==> config.mk <==
export PLATFORM = ihp-sg13g2
export DESIGN_NAME = vc_plane_scheduler
export DESIGN_NICKNAME = d
export VERILOG_FILES = /design/src/rtl/noc_vc_pkg.sv /design/src/rtl/vc_rr_picker.sv /design/src/rtl/vc_plane_scheduler.sv
export SDC_FILE = /design/constraint.sdc
export NUM_CORES = 1
export LEC_CHECK = 0
export BUFFER_PORTS_ARGS = -buffer_cell sg13g2_buf_2
export CORE_MARGIN = 30
export CORE_UTILIZATION = 50
export DETAILED_ROUTE_END_ITERATION = 6
export PLACE_DENSITY = 0.78
export SYNTH_ARGS = -nofsm -noshare
export SYNTH_HDL_FRONTEND = slang
export SYNTH_SLANG_ARGS = --single-unit
export TNS_END_PERCENT = 5
==> constraint.sdc <==
create_clock -name clk -period 1.85 [get_ports clk]
set_clock_uncertainty 0.1 [all_clocks]
set_input_delay 0.0925 -clock clk [delete_from_list [all_inputs] [get_ports clk]]
set_output_delay 0.0925 -clock clk [all_outputs]
set_load 0.01 [all_outputs]
==> src/rtl/noc_vc_pkg.sv <==
// Shared types and helpers for the VC plane scheduler and related NoC arbitration logic.
package noc_vc_pkg;

  typedef enum logic [1:0] {
    IDLE,
    SERVE,
    DRAIN
  } sched_state_e;

  localparam int unsigned SLICE_MAX_BITS = 256;
  localparam int unsigned SLICE_IDX_W    = $clog2(SLICE_MAX_BITS);

  typedef logic [SLICE_MAX_BITS-1:0] slice_vec_t;

  function automatic int unsigned idx_width(input int unsigned n);
    return (n > 1) ? $clog2(n) : 1;
  endfunction

  // OR-reduce the width-bit slice belonging to one plane of a packed per-plane vector.
  function automatic logic slice_any(input slice_vec_t vec, input int unsigned plane,
                                     input int unsigned width);
    logic r;
    r = 1'b0;
    for (int unsigned i = 0; i < width; i++) begin
      r = r | vec[SLICE_IDX_W'(plane * width + i)];
    end
    return r;
  endfunction

endpackage

==> src/rtl/vc_rr_picker.sv <==
// Round-robin picker: first requester after the pointer, pointer itself checked last.
module vc_rr_picker
  import noc_vc_pkg::*;
#(
  parameter int unsigned VC = 4,
  localparam int unsigned IDX_W = idx_width(VC)
) (
  input  logic [VC-1:0]    req_i,
  input  logic [IDX_W-1:0] ptr_i,
  output logic [IDX_W-1:0] next_o,
  output logic             found_o
);

  int unsigned idx;

  always_comb begin
    next_o  = ptr_i;
    found_o = 1'b0;
    idx     = 0;
    for (int unsigned k = 1; k <= VC; k++) begin
      idx = (32'(ptr_i) + k) % VC;
      if (!found_o && req_i[IDX_W'(idx)]) begin
        found_o = 1'b1;
        next_o  = IDX_W'(idx);
      end
    end
  end

endmodule

==> src/rtl/vc_plane_scheduler.sv <==
// Selects the VC plane driving the switch: round-robin with a cycle quantum, never
// leaving a plane that holds a reservation or is accepting a flit this cycle.
module vc_plane_scheduler
  import noc_vc_pkg::*;
#(
  parameter int unsigned VC            = 4,
  parameter int unsigned INPUTS        = 4,
  parameter int unsigned OUTPUTS       = 4,
  parameter int unsigned QUANTUM       = 8,
  parameter int unsigned COUNTER_WIDTH = 8
) (
  input  logic                    clk,
  input  logic                    rst,
  input  logic [VC*OUTPUTS-1:0]   valid_out_portVC,
  input  logic [VC*INPUTS-1:0]    PortReservedVC,
  input  logic [INPUTS-1:0]       ready_in_switch,
  output logic [VC:0]             VCPlaneSelector,
  output logic [VC-1:0]           plane_active,
  output logic                    plane_switch
);

  localparam int unsigned IDX_W = idx_width(VC);
  localparam int unsigned SEL_W = VC + 1;
  localparam logic [COUNTER_WIDTH-1:0] CNT_LAST = COUNTER_WIDTH'(QUANTUM - 1);

  sched_state_e             state_q, state_d;
  logic [IDX_W-1:0]         sel_q, sel_d;
  logic [COUNTER_WIDTH-1:0] cnt_q, cnt_d;
  logic                     sw_q, sw_d;

  logic [VC-1:0]      req;
  logic [VC-1:0]      lock;
  logic [OUTPUTS-1:0] cur_valid;
  logic               fire;
  logic               can_leave;
  logic               at_decision;
  logic               found;
  logic [IDX_W-1:0]   next_idx;
  logic               decide;

  always_comb begin
    req       = '0;
    lock      = '0;
    cur_valid = '0;
    for (int unsigned v = 0; v < VC; v++) begin
      req[v]  = slice_any(slice_vec_t'(valid_out_portVC), v, OUTPUTS);
      lock[v] = slice_any(slice_vec_t'(PortReservedVC), v, INPUTS);
      if (IDX_W'(v) == sel_q) begin
        cur_valid = valid_out_portVC[v*OUTPUTS +: OUTPUTS];
      end
    end
  end

  // A head flit accepted now only reserves next cycle, so fire also pins the plane.
  assign fire        = |(cur_valid & ready_in_switch);
  assign can_leave   = !lock[sel_q] && !fire;
  assign at_decision = (cnt_q == CNT_LAST) || (!req[sel_q] && !lock[sel_q]);

  vc_rr_picker #(
    .VC (VC)
  ) u_picker (
    .req_i   (req),
    .ptr_i   (sel_q),
    .next_o  (next_idx),
    .found_o (found)
  );

  always_ff @(posedge clk) begin
    if (rst) begin
      state_q <= IDLE;
      sel_q   <= '0;
      cnt_q   <= '0;
      sw_q    <= 1'b0;
    end else begin
      state_q <= state_d;
      sel_q   <= sel_d;
      cnt_q   <= cnt_d;
      sw_q    <= sw_d;
    end
  end

  always_comb begin
    state_d = state_q;
    sel_d   = sel_q;
    cnt_d   = cnt_q;
    sw_d    = 1'b0;
    decide  = 1'b0;
    unique case (state_q)
      IDLE: begin
        cnt_d = '0;
        if (found) begin
          sel_d   = next_idx;
          state_d = SERVE;
          sw_d    = (next_idx != sel_q);
        end
      end
      SERVE: begin
        if (at_decision) begin
          if (can_leave) decide = 1'b1;
          else           state_d = DRAIN;
        end else if (cnt_q != CNT_LAST) begin
          cnt_d = cnt_q + COUNTER_WIDTH'(1);
        end
      end
      DRAIN: begin
        if (can_leave) decide = 1'b1;
      end
      default: state_d = IDLE;
    endcase

    // Shared decision-point rules for SERVE and DRAIN.
    if (decide) begin
      cnt_d   = '0;
      state_d = found ? SERVE : IDLE;
      if (found && (next_idx != sel_q)) begin
        sel_d = next_idx;
        sw_d  = 1'b1;
      end
    end
  end

  always_comb begin
    VCPlaneSelector     = SEL_W'(sel_q);
    plane_active        = '0;
    plane_active[sel_q] = 1'b1;
    plane_switch        = sw_q;
  end

endmodule

# --- Yosys cells after proc, flatten, opt, wreduce, memory -nomap -nowiden ---
# Index checks and enable logic that the tools add are counted.
op_classes:
  addsub: 5
  n_lt_le_gt_ge: 6
  eq_ne: 14
  mux: 46
  n_bitwise: 25
  reduce_logical: 21
op_table:
  columns: ["cell", "count"]
  rows:
  - ["2-bit two-way mux", 12]
  - ["1-bit bitwise OR", 24]
  - ["1-bit two-way mux", 18]
  - ["4-bit two-way mux", 4]
  - ["8-bit two-way mux", 2]
  - ["8-bit case mux with 2 select lines", 1]
  - ["2-bit by 3-bit < comparator with 1-bit output (second input constant)", 5]
  - ["1-bit binary-select mux with 2-bit select", 6]
  - ["3-bit != test (second input constant)", 3]
  - ["8-bit by 1-bit adder with 8-bit output (second input constant)", 1]
  - ["8-bit by 3-bit equality test with 1-bit output (second input constant)", 1]
  - ["8-bit by 3-bit != test with 1-bit output (second input constant)", 1]
  - ["1-bit logical AND", 7]
  - ["1-bit zero test", 6]
  - ["2-bit != test (second input constant)", 3]
  - ["2-bit case mux with 3 select lines", 1]
  - ["2-bit by 1-bit adder with 2-bit output (second input constant)", 2]
  - ["2-bit adder (second input constant)", 2]
  - ["4-bit AND", 1]
  - ["2-bit equality test (first input constant)", 2]
  - ["2-bit zero test", 2]
  - ["4-bit AND reduction", 1]
  - ["4-bit OR reduction", 1]
  - ["3-bit AND reduction", 1]
  - ["10 further kinds", 10]
word_totals:
  register_bits: 13
  in_bits: 38
  output_inout_bits: 10
  word_cells: 121

# --- Longest topological paths before layout ---
# Gate-level depths: netlist (run 1).
depth:
  word_depth: 20
  ltp_mapped: 9
  mapped_depth_nobuf: 6

# --- Hierarchy ---
# From an unflattened synthesis (run 1), not the netlist that was laid out.
hier_totals:
  hier_cells: 168
  area_unflattened_um2: 2414.6
modules_own_cells:
  columns: ["mod", "n_inst", "cells_per_inst", "area_per_inst_um2", "seq_area_each_um2"]
  rows:
  - ["vc_plane_scheduler", 1, 154, 2280.5, 636.9]
  - ["vc_rr_picker", 1, 14, 134.2, 0.0]

# --- Worst setup path after synthesis (run 1) ---
# OpenSTA, ideal clock, no wires.
synth_timing:
  path_kind: "reg-to-reg"
  startpoint: "register sel_q[0]"
  endpoint: "register sw_q (netlist: plane_switch)"
  setup_time_ns: 0.120
  arrival_ns: 1.369
  required_ns: 1.630
  setup_slack_ns: 0.261
  path_stages_with_launch: 8
  n_path_buf: 1
  period_less_slack_ns: 1.589
  path_cell_list: "dfrbpq_1 buf_16 inv_8 mux4_1 nand4_1 a221oi_1 a21o_1 and4_1"
synth_via:
  elab_chain_len: 18
  elab_cells_between_ends: 55
  classes_between: "4 x add/sub; 4 x eq/ne; 31 x mux; 1 x bitwise; 15 x reduce/logical"
synth_lines:
  columns: ["item", "line", "text"]
  rows:
  - ["start, declared", "vc_plane_scheduler.sv:27", "logic [IDX_W-1:0] sel_q, sel_d;"]
  - ["start signal, assigned", "vc_plane_scheduler.sv:76", "sel_q <= sel_d;"]
  - ["2-bit by 1-bit adder with 2-bit output", "vc_rr_picker.sv:21", "idx = (32'(ptr_i) + k) % VC;"]
  - ["1-bit binary-select mux with 2-bit select", "vc_rr_picker.sv:22", "if (!found_o && req_i[IDX_W'(idx)]) begin"]
  - ["1-bit two-way mux (implied by the code)", "vc_rr_picker.sv:22", null]
  - ["1-bit two-way mux", "vc_rr_picker.sv:22", null]
  - ["1-bit zero test", "vc_rr_picker.sv:22", null]
  - ["1-bit logical AND", "vc_rr_picker.sv:22", null]
  - ["1-bit two-way mux", "vc_rr_picker.sv:22", null]
  - ["1-bit zero test", "vc_rr_picker.sv:22", null]
  - ["[... 2 more ...]", null, null]
  - ["1-bit zero test", "vc_rr_picker.sv:22", null]
  - ["1-bit logical AND", "vc_rr_picker.sv:22", null]
  - ["2-bit two-way mux", "vc_rr_picker.sv:22", null]
  - ["2-bit != test", "vc_plane_scheduler.sv:94, vc_plane_scheduler.sv:115", null]
  - ["1-bit two-way mux", "vc_plane_scheduler.sv:91", "if (found) begin"]
  - ["1-bit two-way mux", "vc_plane_scheduler.sv:88", "unique case (state_q)"]
  - ["1-bit two-way mux", "vc_plane_scheduler.sv:115", "if (found && (next_idx != sel_q)) begin"]
  - ["1-bit two-way mux *", "vc_plane_scheduler.sv:112", "if (decide) begin"]
  - ["end signal, assigned", "vc_plane_scheduler.sv:78", "sw_q <= sw_d;"]
  - ["end, declared", "vc_plane_scheduler.sv:29", "logic sw_q, sw_d;"]
# Mark *: on every way between the ends. The rest lies on a longest branch, timed or not. The select of a mux whose other input is x is not followed.
# A chain may end at the register's enable or synchronous reset.

# --- Worst setup path after layout (run 1) ---
layout_timing:
  startpoint: "register sel_q[1]"
  endpoint: "register sw_q (netlist: plane_switch)"
# The elaborated chain is that of the path after synthesis.

==> results of run 1 <==
## kinds of logic (layout without fill, tap and decap cells)
group / count (synthesis) / count (layout) / share of synthesized area
compound gates: 40 / 40 / 0.167
mux: 11 / 11 / 0.129
flops: 13 / 13 / 0.271
buf+inv: 17 / 69 / 0.0764
simple gates: 79 / 79 / 0.350
other cells: 2 / 16 / 0.00617
## layer usage
layer / vias up / wire (um) / track usage
Metal1: 730 / - / -
Metal2: 656 / 3370 / 0.125
Metal3: 30 / 2560 / 0.0750
Metal4: 0 / 120 / 0
Metal5: - / 0 / 0
## worst max path at each step
stage | from | endpoint | slack (ns) | cells past startpoint
3_3_place_gp | sel_q[0]$_SDFF_PP0_ | state_q[0]$_SDFFE_PP0P_ | 0.18 | 6
4_1_cts | sel_q[0]$_SDFF_PP0_ | cnt_q[4]$_SDFFE_PP0P_ | 0.07 | 6
6_report | sel_q[1]$_SDFF_PP0_ | plane_switch$_SDFF_PP0_ | 0.22 | 7
2_1_floorplan | sel_q[0]$_SDFF_PP0_ | plane_switch$_SDFF_PP0_ | 0.26 | 7
3_5_place_dp | sel_q[0]$_SDFF_PP0_ | cnt_q[4]$_SDFFE_PP0P_ | 0.10 | 6
5_1_grt | sel_q[1]$_SDFF_PP0_ | sel_q[1]$_SDFF_PP0_ | 0.09 | 7
## synth_stat cells, types with 5 or more instances
cell	number	area, um^2
sg13g2_a21oi_1	20	181
sg13g2_buf_1	6	43.5
sg13g2_dfrbpq_1	13	637
sg13g2_inv_1	5	27.2
sg13g2_mux4_1	5	191
sg13g2_nand2_1	14	102
sg13g2_nand3_1	9	81.6
sg13g2_nand3b_1	5	63.5
sg13g2_nand4_1	5	54.4
sg13g2_nor2_1	14	102
sg13g2_nor2b_1	6	54.4
sg13g2_nor4_2	8	174
sg13g2_o21ai_1	11	99.8
## flip-flops by register name, indices dropped and copies added (netlist names)
signal,count
plane_switch,1
state_q,2
sel_q,2
cnt_q,8
## metrics by stage
| step | hold slack, ns | power (mW) | util | std cells | setup WS, ns |
|---|---|---|---|---|---|
| 3_3_place_gp | 0.174 | 0.553 | 0.608 | 223 | 0.179 |
| 5_1_grt | 0.252 | 0.674 | 0.620 | 228 | 0.0926 |
| 3_5_place_dp | 0.174 | 0.559 | 0.608 | 223 | 0.103 |
| 6_report | 0.225 | 0.651 | 0.620 | 228 | 0.218 |
| 4_1_cts | 0.219 | 0.652 | 0.619 | 228 | 0.0710 |
| 2_1_floorplan | 0.0452 | 0.507 | - | 176 | 0.261 |
## worst max-delay path: cells and delay by family, from the launching register on
kind | cells | cell delay (ns)
flip-flops | 1 | 0.27
AND/OR/NAND/NOR | 2 | 0.21
buffers and inverters | 1 | 0.20
AO/OA/AOI/OAI | 3 | 0.46
multiplexers | 1 | 0.28
## power by group
| group | total [mW] | internal, mW | switching [mW] |
|---|---|---|---|
| Combinational | 0.157 | 0.0822 | 0.0746 |
| Clock | 0.0986 | 0.0345 | 0.0640 |
| Sequential | 0.396 | 0.385 | 0.0106 |
## timing repair
| action | 4_1_cts | 5_1_grt |
|---|---|---|
| endpoints found under the setup margin | 0 | 6 |
| resized for setup | 0 | 2 |
| endpoints found under the hold margin | 3 | 0 |
| hold buffers | 1 | 0 |
| setup buffers | 0 | 0 |
## final cells by class
class | count | area, um^2 | share of cell area
Inverter | 7 | 52.6 | 0.0183
Clock inverter | 1 | 5.44 | 0.00189
Timing Repair Buffer | 58 | 510 | 0.177
Multi-Input combinational cell | 130 | 1530 | 0.531
Clock buffer | 3 | 27.2 | 0.00946
Sequential cell | 13 | 639 | 0.222
Tie cell | 16 | 116 | 0.0404
## placed cells by master, fill, tap and decap left out
cell / instances
sg13g2_a21o_1: 2
sg13g2_a21oi_1: 19
sg13g2_a21oi_2: 1
sg13g2_a221oi_1: 3
sg13g2_a22oi_1: 4
sg13g2_and2_1: 4
sg13g2_and3_1: 1
sg13g2_and4_1: 2
sg13g2_buf_1: 13
sg13g2_buf_2: 47
sg13g2_dfrbpq_1: 12
sg13g2_dfrbpq_2: 1
sg13g2_dlygate4sd3_1: 1
sg13g2_inv_1: 6
sg13g2_inv_2: 1
sg13g2_inv_8: 1
sg13g2_mux2_1: 4
sg13g2_mux2_2: 2
sg13g2_mux4_1: 5
sg13g2_nand2_1: 14
sg13g2_nand2b_1: 2
sg13g2_nand3_1: 9
sg13g2_nand3b_1: 5
sg13g2_nand4_1: 5
sg13g2_nor2_1: 14
sg13g2_nor2b_1: 6
sg13g2_nor3_1: 4
sg13g2_nor4_1: 2
sg13g2_nor4_2: 8
sg13g2_o21ai_1: 11
sg13g2_or2_1: 1
sg13g2_or4_1: 2
sg13g2_tiehi: 13
sg13g2_tielo: 3
==> impl_metrics.toml, run 1 <==
[synth]
synthCells = 162
ys.warnings.count = 1
synth.ff_latch_count = 13
dominantRegCellSynth = "sg13g2_dfrbpq_1"
post_synth_num_cell_types = 33
ys_seq_area_frac = 0.271
syn_avg_cell_area_um2 = 14.5
netlist_area_pre_place_mm2 = 0.00235

[worst_setup_path]
worstReg2RegEnd = "plane_switch$_SDFF_PP0_"
cp_data_arrival_time_ns = 1.60
cpMaxStageDelayCell = "sg13g2_mux4_1"
timing.critical_path.slowest_cell_delay_ns = 0.28
r2r-start = "sel_q[1]$_SDFF_PP0_"
critPathCaptureType = "register"
rr_worst_depth = 7
worst_setup_path_start_kind = "register"
worst-r2r-setup-slack_ns = 0.22
timing.critical_path.fanout_max = 7
path_class = "register to register"
crit_required_ns = 1.82
critical_path.cell_chain = "buf_1 > mux4_1 > nand2_1 > a21oi_1 > a221oi_1 > a21o_1 > and4_1"

[cts]
cts-buffers-inserted = 3
cts.clk_slew.worst_paths_ns = 0.08
cts_num_sinks = 13
ctsLongestPathBuffers = 2
clock_latency_of_the_later_clocked_register_in_the_worst_skew_pair_ns = 0.18
htreeDepth = 1
clk_root_buffer_cell = "sg13g2_buf_2"
tritoncts = "done"

[floorplanning]
floorplan.initialDensity = 0.507
ioPinCount = 48
dieWidth_um = 129
dieHeight_um = 129
placementRows = 18
die_area_mm2 = 0.0165
nWellTaps = 0
design.core.area_mm2 = 0.00464

[detailed_routing]
viasPerCell = 6.21
drt-pass1-iter-count = 6
drcViolationCount = 0
ant_nets = 0
drtIter0Drc = 94
detail_route.wirelength_um = 6050
drt-wirelength-per-cell_um = 26.5
via_count = 1416

[run_status]
run_status = "finished clean"

[cells_and_area]
flow.area_growth_from_synthesis_pct = 22.3
fillerInstances = 263
layout.nets = 267
n_antenna_cell = 0
finish.instance_area_mm2 = 0.00288
drive_gt1_frac = 0.268

[run]
number_of_max_cap_violations = 0

[placed_design]
placement.cell_area_mm2 = 0.00282
dp.final_hpwl_um = 5130
routabilityCongestion = 0.587
port-buffer-count = 44

[power]
power.static_leakage_nw = 120
power_density_mw_per_mm2 = 226
ir_worst_vdd_uv = 2340

[sta]
worst_slew_pin_slew_ns = 0.297
slew-limit-headroom = 0.882
grt_setup_unrepaired = "false"
finalCriticalPeriod_ns = 1.63
drv_fanout = 0
fin_crit_sh = 0.882
maxSlewViolCount = 0
fin_setup_tns_ns = 0
report.final.hold_viol_count = 0
timing.fmax_ghz = 0.613
total_of_endpoints_with_negative_setup_slack_in_the_final_report = 0

[min_path]
hold_path_startpoint = "ready_in_switch[0]"
min_to = "state_q[1]$_SDFFE_PP0P_"
min_delay_path_depth = 5
hold_path.class = "input port to register"

[grt]
grt_first_pass_wirelength_um = 8880
track_usage = 0.0485
grt_pass1_vias = 1406
grt_start_max_net_pins = 9
initial_antenna_violation_count = 0
globalRouteOverflowTotal = 0
Power figures use the tool's default switching activity.
==> run 2: changes to the inputs <==
--- a/config.mk
+++ b/config.mk
@@ -6,10 +6,12 @@
 export NUM_CORES = 1
 export LEC_CHECK = 0
 export BUFFER_PORTS_ARGS = -buffer_cell sg13g2_buf_2
+export CAP_MARGIN = 20
 export CORE_MARGIN = 30
 export CORE_UTILIZATION = 50
 export DETAILED_ROUTE_END_ITERATION = 6
 export PLACE_DENSITY = 0.78
+export RECOVER_POWER = 50
 export SYNTH_ARGS = -nofsm -noshare
 export SYNTH_HDL_FRONTEND = slang
 export SYNTH_SLANG_ARGS = --single-unit
==> impl_metrics.toml, run 2 (synthesized netlist as in run 1, its figures left out) <==
[run_status]
run_status = "finished clean"

[worst_setup_path]
worst_path_dominant_cell_family = "compound AO/OA/AOI/OAI gates"
worst_setup_path_start_kind = "register"
critical-path-top-cell-by-count = "sg13g2_a21oi_1"
critPathCaptureType = "register"
critical_path_buf_inv_count = 1
timing.critical_path.fanout_max = 8
cpMaxStageDelayCell = "sg13g2_mux4_1"
crit_required_ns = 1.81
timing.critical_path.slowest_cell_delay_ns = 0.33
critical_path.cell_chain = "buf_1 > mux4_1 > a21oi_1 > and2_1 > nand3b_1 > a21oi_1"
path_class = "register to register"
cp_data_arrival_time_ns = 1.69

[cells_and_area]
largest_register = "cnt_q"
largest_register_ff_count = 8
n_antenna_cell = 0
most_common_cell_after_layout_fill_and_taps_aside = "sg13g2_buf_2"
fillerInstances = 268
multiInputGateArea_mm2 = 0.00152
reg.largest.list = "cnt_q (8), sel_q (2), state_q (2)"
layout.area.seq_um2 = 639
flow.area_growth_from_synthesis_pct = 21.6
drive_gt1_frac = 0.237
finish.instance_area_mm2 = 0.00286
commonest_cells_after_routing_fill_and_taps_aside = "sg13g2_buf_2, sg13g2_a21oi_1, sg13g2_buf_1, sg13g2_nor2_1, sg13g2_nand2_1"
layout.nets = 267

[sta]
report.final.hold_viol_count = 0
grt_setup_unrepaired = "false"
fin_setup_tns_ns = 0
maxSlewViolCount = 0
holdWs_ns = 0.224
fin_crit_sh = 0.935
finalCriticalPeriod_ns = 1.73
drv_fanout = 0
timing.fmax_ghz = 0.578
worst_slew_pin_slew_ns = 0.313
total_of_endpoints_with_negative_setup_slack_in_the_final_report = 0
slew-limit-headroom = 0.875

[grt]
grt_start_max_net_pins = 9
initial_antenna_violation_count = 0
track_usage = 0.0485
globalRouteOverflowTotal = 0
grt_first_pass_wirelength_um = 8880
grt_pass1_vias = 1406

[detailed_routing]
drcViolationCount = 0
viasPerCell = 6.26
via_count = 1427
drtIter0Drc = 101
ant_nets = 0
drt-wirelength-per-cell_um = 26.6
drt-pass1-iter-count = 6
detail_route.wirelength_um = 6050

[cts]
clk_root_buffer_cell = "sg13g2_buf_2"
cts.clk_slew.worst_paths_ns = 0.09
ctsLongestPathBuffers = 2
clock_latency_of_the_later_clocked_register_in_the_worst_skew_pair_ns = 0.18
postCtsSetupBuffers = 0
htreeDepth = 1
cts_num_sinks = 13
cts-buffers-inserted = 3
tritoncts = "done"

[placed_design]
routabilityCongestion = 0.587
placement.cell_area_mm2 = 0.00282
dp.final_hpwl_um = 5130
port-buffer-count = 44

[power]
power_density_mw_per_mm2 = 227
ir_worst_vdd_uv = 2340
switching_share = 0.230
finalPower_mw = 0.649
switchingPower_mw = 0.149
p_int_mw = 0.500
power.share.combinational = 0.239
power.static_leakage_nw = 120
p_seq_frac = 0.610
power.share.clock = 0.152

[floorplanning]
ioPinCount = 48
die_area_mm2 = 0.0165
nWellTaps = 0
dieHeight_um = 129
floorplan.initialDensity = 0.507
placementRows = 18
design.core.area_mm2 = 0.00464
dieWidth_um = 129

[run]
number_of_max_cap_violations = 0

[min_path]
hold_path.class = "input port to register"
[run 2: area by class of cell]
class | instances | area share
clock buffers | 3 | 0.00952
flip-flops and latches | 13 | 0.223
tie cells | 16 | 0.0406
repair buffers | 58 | 0.174
multi-input cells | 130 | 0.532
clock inverters | 1 | 0.00190
inverters | 7 | 0.0184
[run 2: metal layers]
metal   vias up  wire length (um)  track usage
Metal3       31              2570       0.0750
Metal1      730                 -            -
Metal5        -                 0            0
Metal4        0               124            0
Metal2      666              3360        0.125
[run 2: worst paths after layout]
kind | slack, ns | depth (start not counted) | start | endpoint
setup reg to reg | 0.12 | 6 | sel_q[0]$_SDFF_PP0_ | cnt_q[4]$_SDFFE_PP0P_
hold / removal | 0.22 | 5 | ready_in_switch[0] | state_q[1]$_SDFFE_PP0P_
setup / recovery | 0.12 | 6 | sel_q[0]$_SDFF_PP0_ | cnt_q[4]$_SDFFE_PP0P_
hold reg to reg | 0.24 | 2 | cnt_q[2]$_SDFFE_PP0P_ | cnt_q[2]$_SDFFE_PP0P_
[run 2: repair_timing]
item	in CTS	in global routing
gates resized for setup	0	2
setup endpoints to repair	0	6
endpoints found under the hold margin	3	0
hold buffers	1	0
[run 2: metrics by stage]
stage / instances / utilization / setup slack [ns]
finish: 228 / 0.617 / 0.120
global route: 228 / 0.617 / 0.0548
CTS: 228 / 0.619 / 0.0710
detailed placement: 223 / 0.608 / 0.103
global placement: 223 / 0.608 / 0.179
floorplan: 176 / - / 0.261
[run 2: power by group through the flow]
stage / registers (mW) / logic [mW] / clock network, mW
after CTS: 0.395 / 0.156 / 0.101
final: 0.396 / 0.155 / 0.0984
after global routing: 0.395 / 0.167 / 0.109
after floorplan: 0.399 / 0.108 / 0
after global placement: 0.404 / 0.150 / 0
after detailed placement: 0.404 / 0.154 / 0
[run 2: worst min-delay path: stages]
cell	delay, ns
sg13g2_buf_2	0.06
sg13g2_nand2_1	0.06
sg13g2_nand2_1	0.05
sg13g2_nor2_1	0.14
sg13g2_nor3_1	0.08
==> run 3: changes to the inputs <==
--- a/config.mk
+++ b/config.mk
@@ -12,6 +12,7 @@
 export DETAILED_ROUTE_END_ITERATION = 6
 export PLACE_DENSITY = 0.78
 export RECOVER_POWER = 50
+export REMOVE_ABC_BUFFERS = 1
 export SYNTH_ARGS = -nofsm -noshare
 export SYNTH_HDL_FRONTEND = slang
 export SYNTH_SLANG_ARGS = --single-unit
==> impl_metrics.toml, run 3 (synthesized netlist as in run 1, its figures left out) <==
[placed_design]
placement.setup.worst_slack_ns = 0.179
placement.cell_area_mm2 = 0.00282
dp.final_hpwl_um = 5340
port-buffer-count = 44
routabilityCongestion = 0.629

[cts]
clk_root_buffer_cell = "sg13g2_buf_2"
post_cts.resized_instances = 0
cts-buffers-inserted = 3
tritoncts = "done"
ctsLongestPathBuffers = 2
clock_latency_of_the_later_clocked_register_in_the_worst_skew_pair_ns = 0.18
cts.clk_slew.worst_paths_ns = 0.08
cts.hold.buffers_added = 1
htreeDepth = 1
cts_num_sinks = 13
postCtsSetupBuffers = 0

[power]
finalPower_mw = 0.647
ir_worst_vdd_uv = 970
power.static_leakage_nw = 124
power_density_mw_per_mm2 = 226

[detailed_routing]
drt-pass1-iter-count = 4
top_layer_used = "Metal5"
ant_nets = 0
drt-wirelength-per-cell_um = 27.4
dr_wl_metal4_um = 240
viasPerCell = 6.29
detail_route.wirelength_um = 6240
via_count = 1433
wl_metal2_um = 2810
drcViolationCount = 0
wl_metal3_um = 3150
drtIter0Drc = 133

[grt]
grt_first_pass_wirelength_um = 9340
initial_antenna_violation_count = 0
globalRouteOverflowTotal = 0
track_usage = 0.0516
grt_pass1_vias = 1378
grt_start_max_net_pins = 9

[min_path]
hold_path.class = "register to register"

[sta]
timing.fmax_ghz = 0.584
slew-limit-headroom = 0.890
finalCriticalPeriod_ns = 1.71
grt_setup_unrepaired = "false"
maxSlewViolCount = 0
total_of_endpoints_with_negative_setup_slack_in_the_final_report = 0
drv_fanout = 0
fin_setup_tns_ns = 0
worst_slew_pin_slew_ns = 0.277
report.final.hold_viol_count = 0
fin_ws_ns = 0.138
fin_crit_sh = 0.926

[cells_and_area]
largest_register = "cnt_q"
drive_gt1_frac = 0.228
fin_util = 0.616
n_antenna_cell = 0
largest_register_ff_count = 8
layout.nets = 267
reg.largest.list = "cnt_q (8), sel_q (2), state_q (2)"
finish.instance_area_mm2 = 0.00286
commonest_cells_after_routing_fill_and_taps_aside = "sg13g2_buf_2, sg13g2_a21oi_1, sg13g2_buf_1, sg13g2_nor2_1, sg13g2_nand2_1"
flow.area_growth_from_synthesis_pct = 21.5
most_common_cell_after_layout_fill_and_taps_aside = "sg13g2_buf_2"

[worst_setup_path]
crit_required_ns = 1.81
critPathCaptureType = "register"
path_class = "register to register"
cpMaxStageDelayCell = "sg13g2_dfrbpq_1"
critical_path.cell_chain = "inv_8 > mux4_1 > nand4_1 > a221oi_1 > a21o_1 > and4_1"
timing.critical_path.slowest_cell_delay_ns = 0.37
worst_setup_path_start_kind = "register"
timing.critical_path.fanout_max = 8
cp_data_arrival_time_ns = 1.68

[run_status]
run_status = "finished clean"

[floorplanning]
dieWidth_um = 129
placementRows = 18
dieHeight_um = 129
ioPinCount = 48
design.core.area_mm2 = 0.00464
floorplan.initialDensity = 0.507
nWellTaps = 0
die_area_mm2 = 0.0165

[run]
number_of_max_cap_violations = 0
[run 3: report_power, final]
part	switching [mW]	internal [mW]	total, mW
Sequential	0.0118	0.385	0.396
Combinational	0.0733	0.0802	0.154
Clock	0.0622	0.0344	0.0967
[run 3: routing by layer]
layer,global-route usage,vias up
Metal2,0.120,644
Metal4,0,2
Metal5,0,-
Metal1,-,736
Metal3,0.0895,51
[run 3: worst paths after layout]
check                        startpoint                 endpoint  slack, ns  depth (start not counted)
setup / recovery    sel_q[0]$_SDFF_PP0_  plane_switch$_SDFF_PP0_       0.14                          6
hold / removal    cnt_q[7]$_SDFFE_PP0P_    cnt_q[7]$_SDFFE_PP0P_       0.24                          2
setup reg to reg    sel_q[0]$_SDFF_PP0_  plane_switch$_SDFF_PP0_       0.14                          6
hold reg to reg   cnt_q[7]$_SDFFE_PP0P_    cnt_q[7]$_SDFFE_PP0P_       0.24                          2
[run 3: worst max-delay path, delay by kind of cell (launching register included)]
family                 cells  cell delay (ns)
multiplexers               1             0.26
AND/OR/NAND/NOR            2             0.31
buffers and inverters      1             0.07
AO/OA/AOI/OAI              2             0.49
flip-flops                 1             0.37
[run 3: cell type report]
type | count | area, um^2
fill | 251 | 1780
tie | 16 | 116
multi-input combinational | 130 | 1520
sequential | 13 | 637
timing repair buffer | 58 | 497
clock buffer | 3 | 27.2
inverter | 7 | 52.6
clock inverter | 1 | 5.44
[run 3: per-stage QoR]
step | hold WS, ns | std cells
after floorplan | 0.0452 | 166
after global placement | 0.176 | 223
after detailed placement | 0.178 | 223
after CTS | 0.226 | 228
after global routing | 0.238 | 228
final | 0.241 | 228
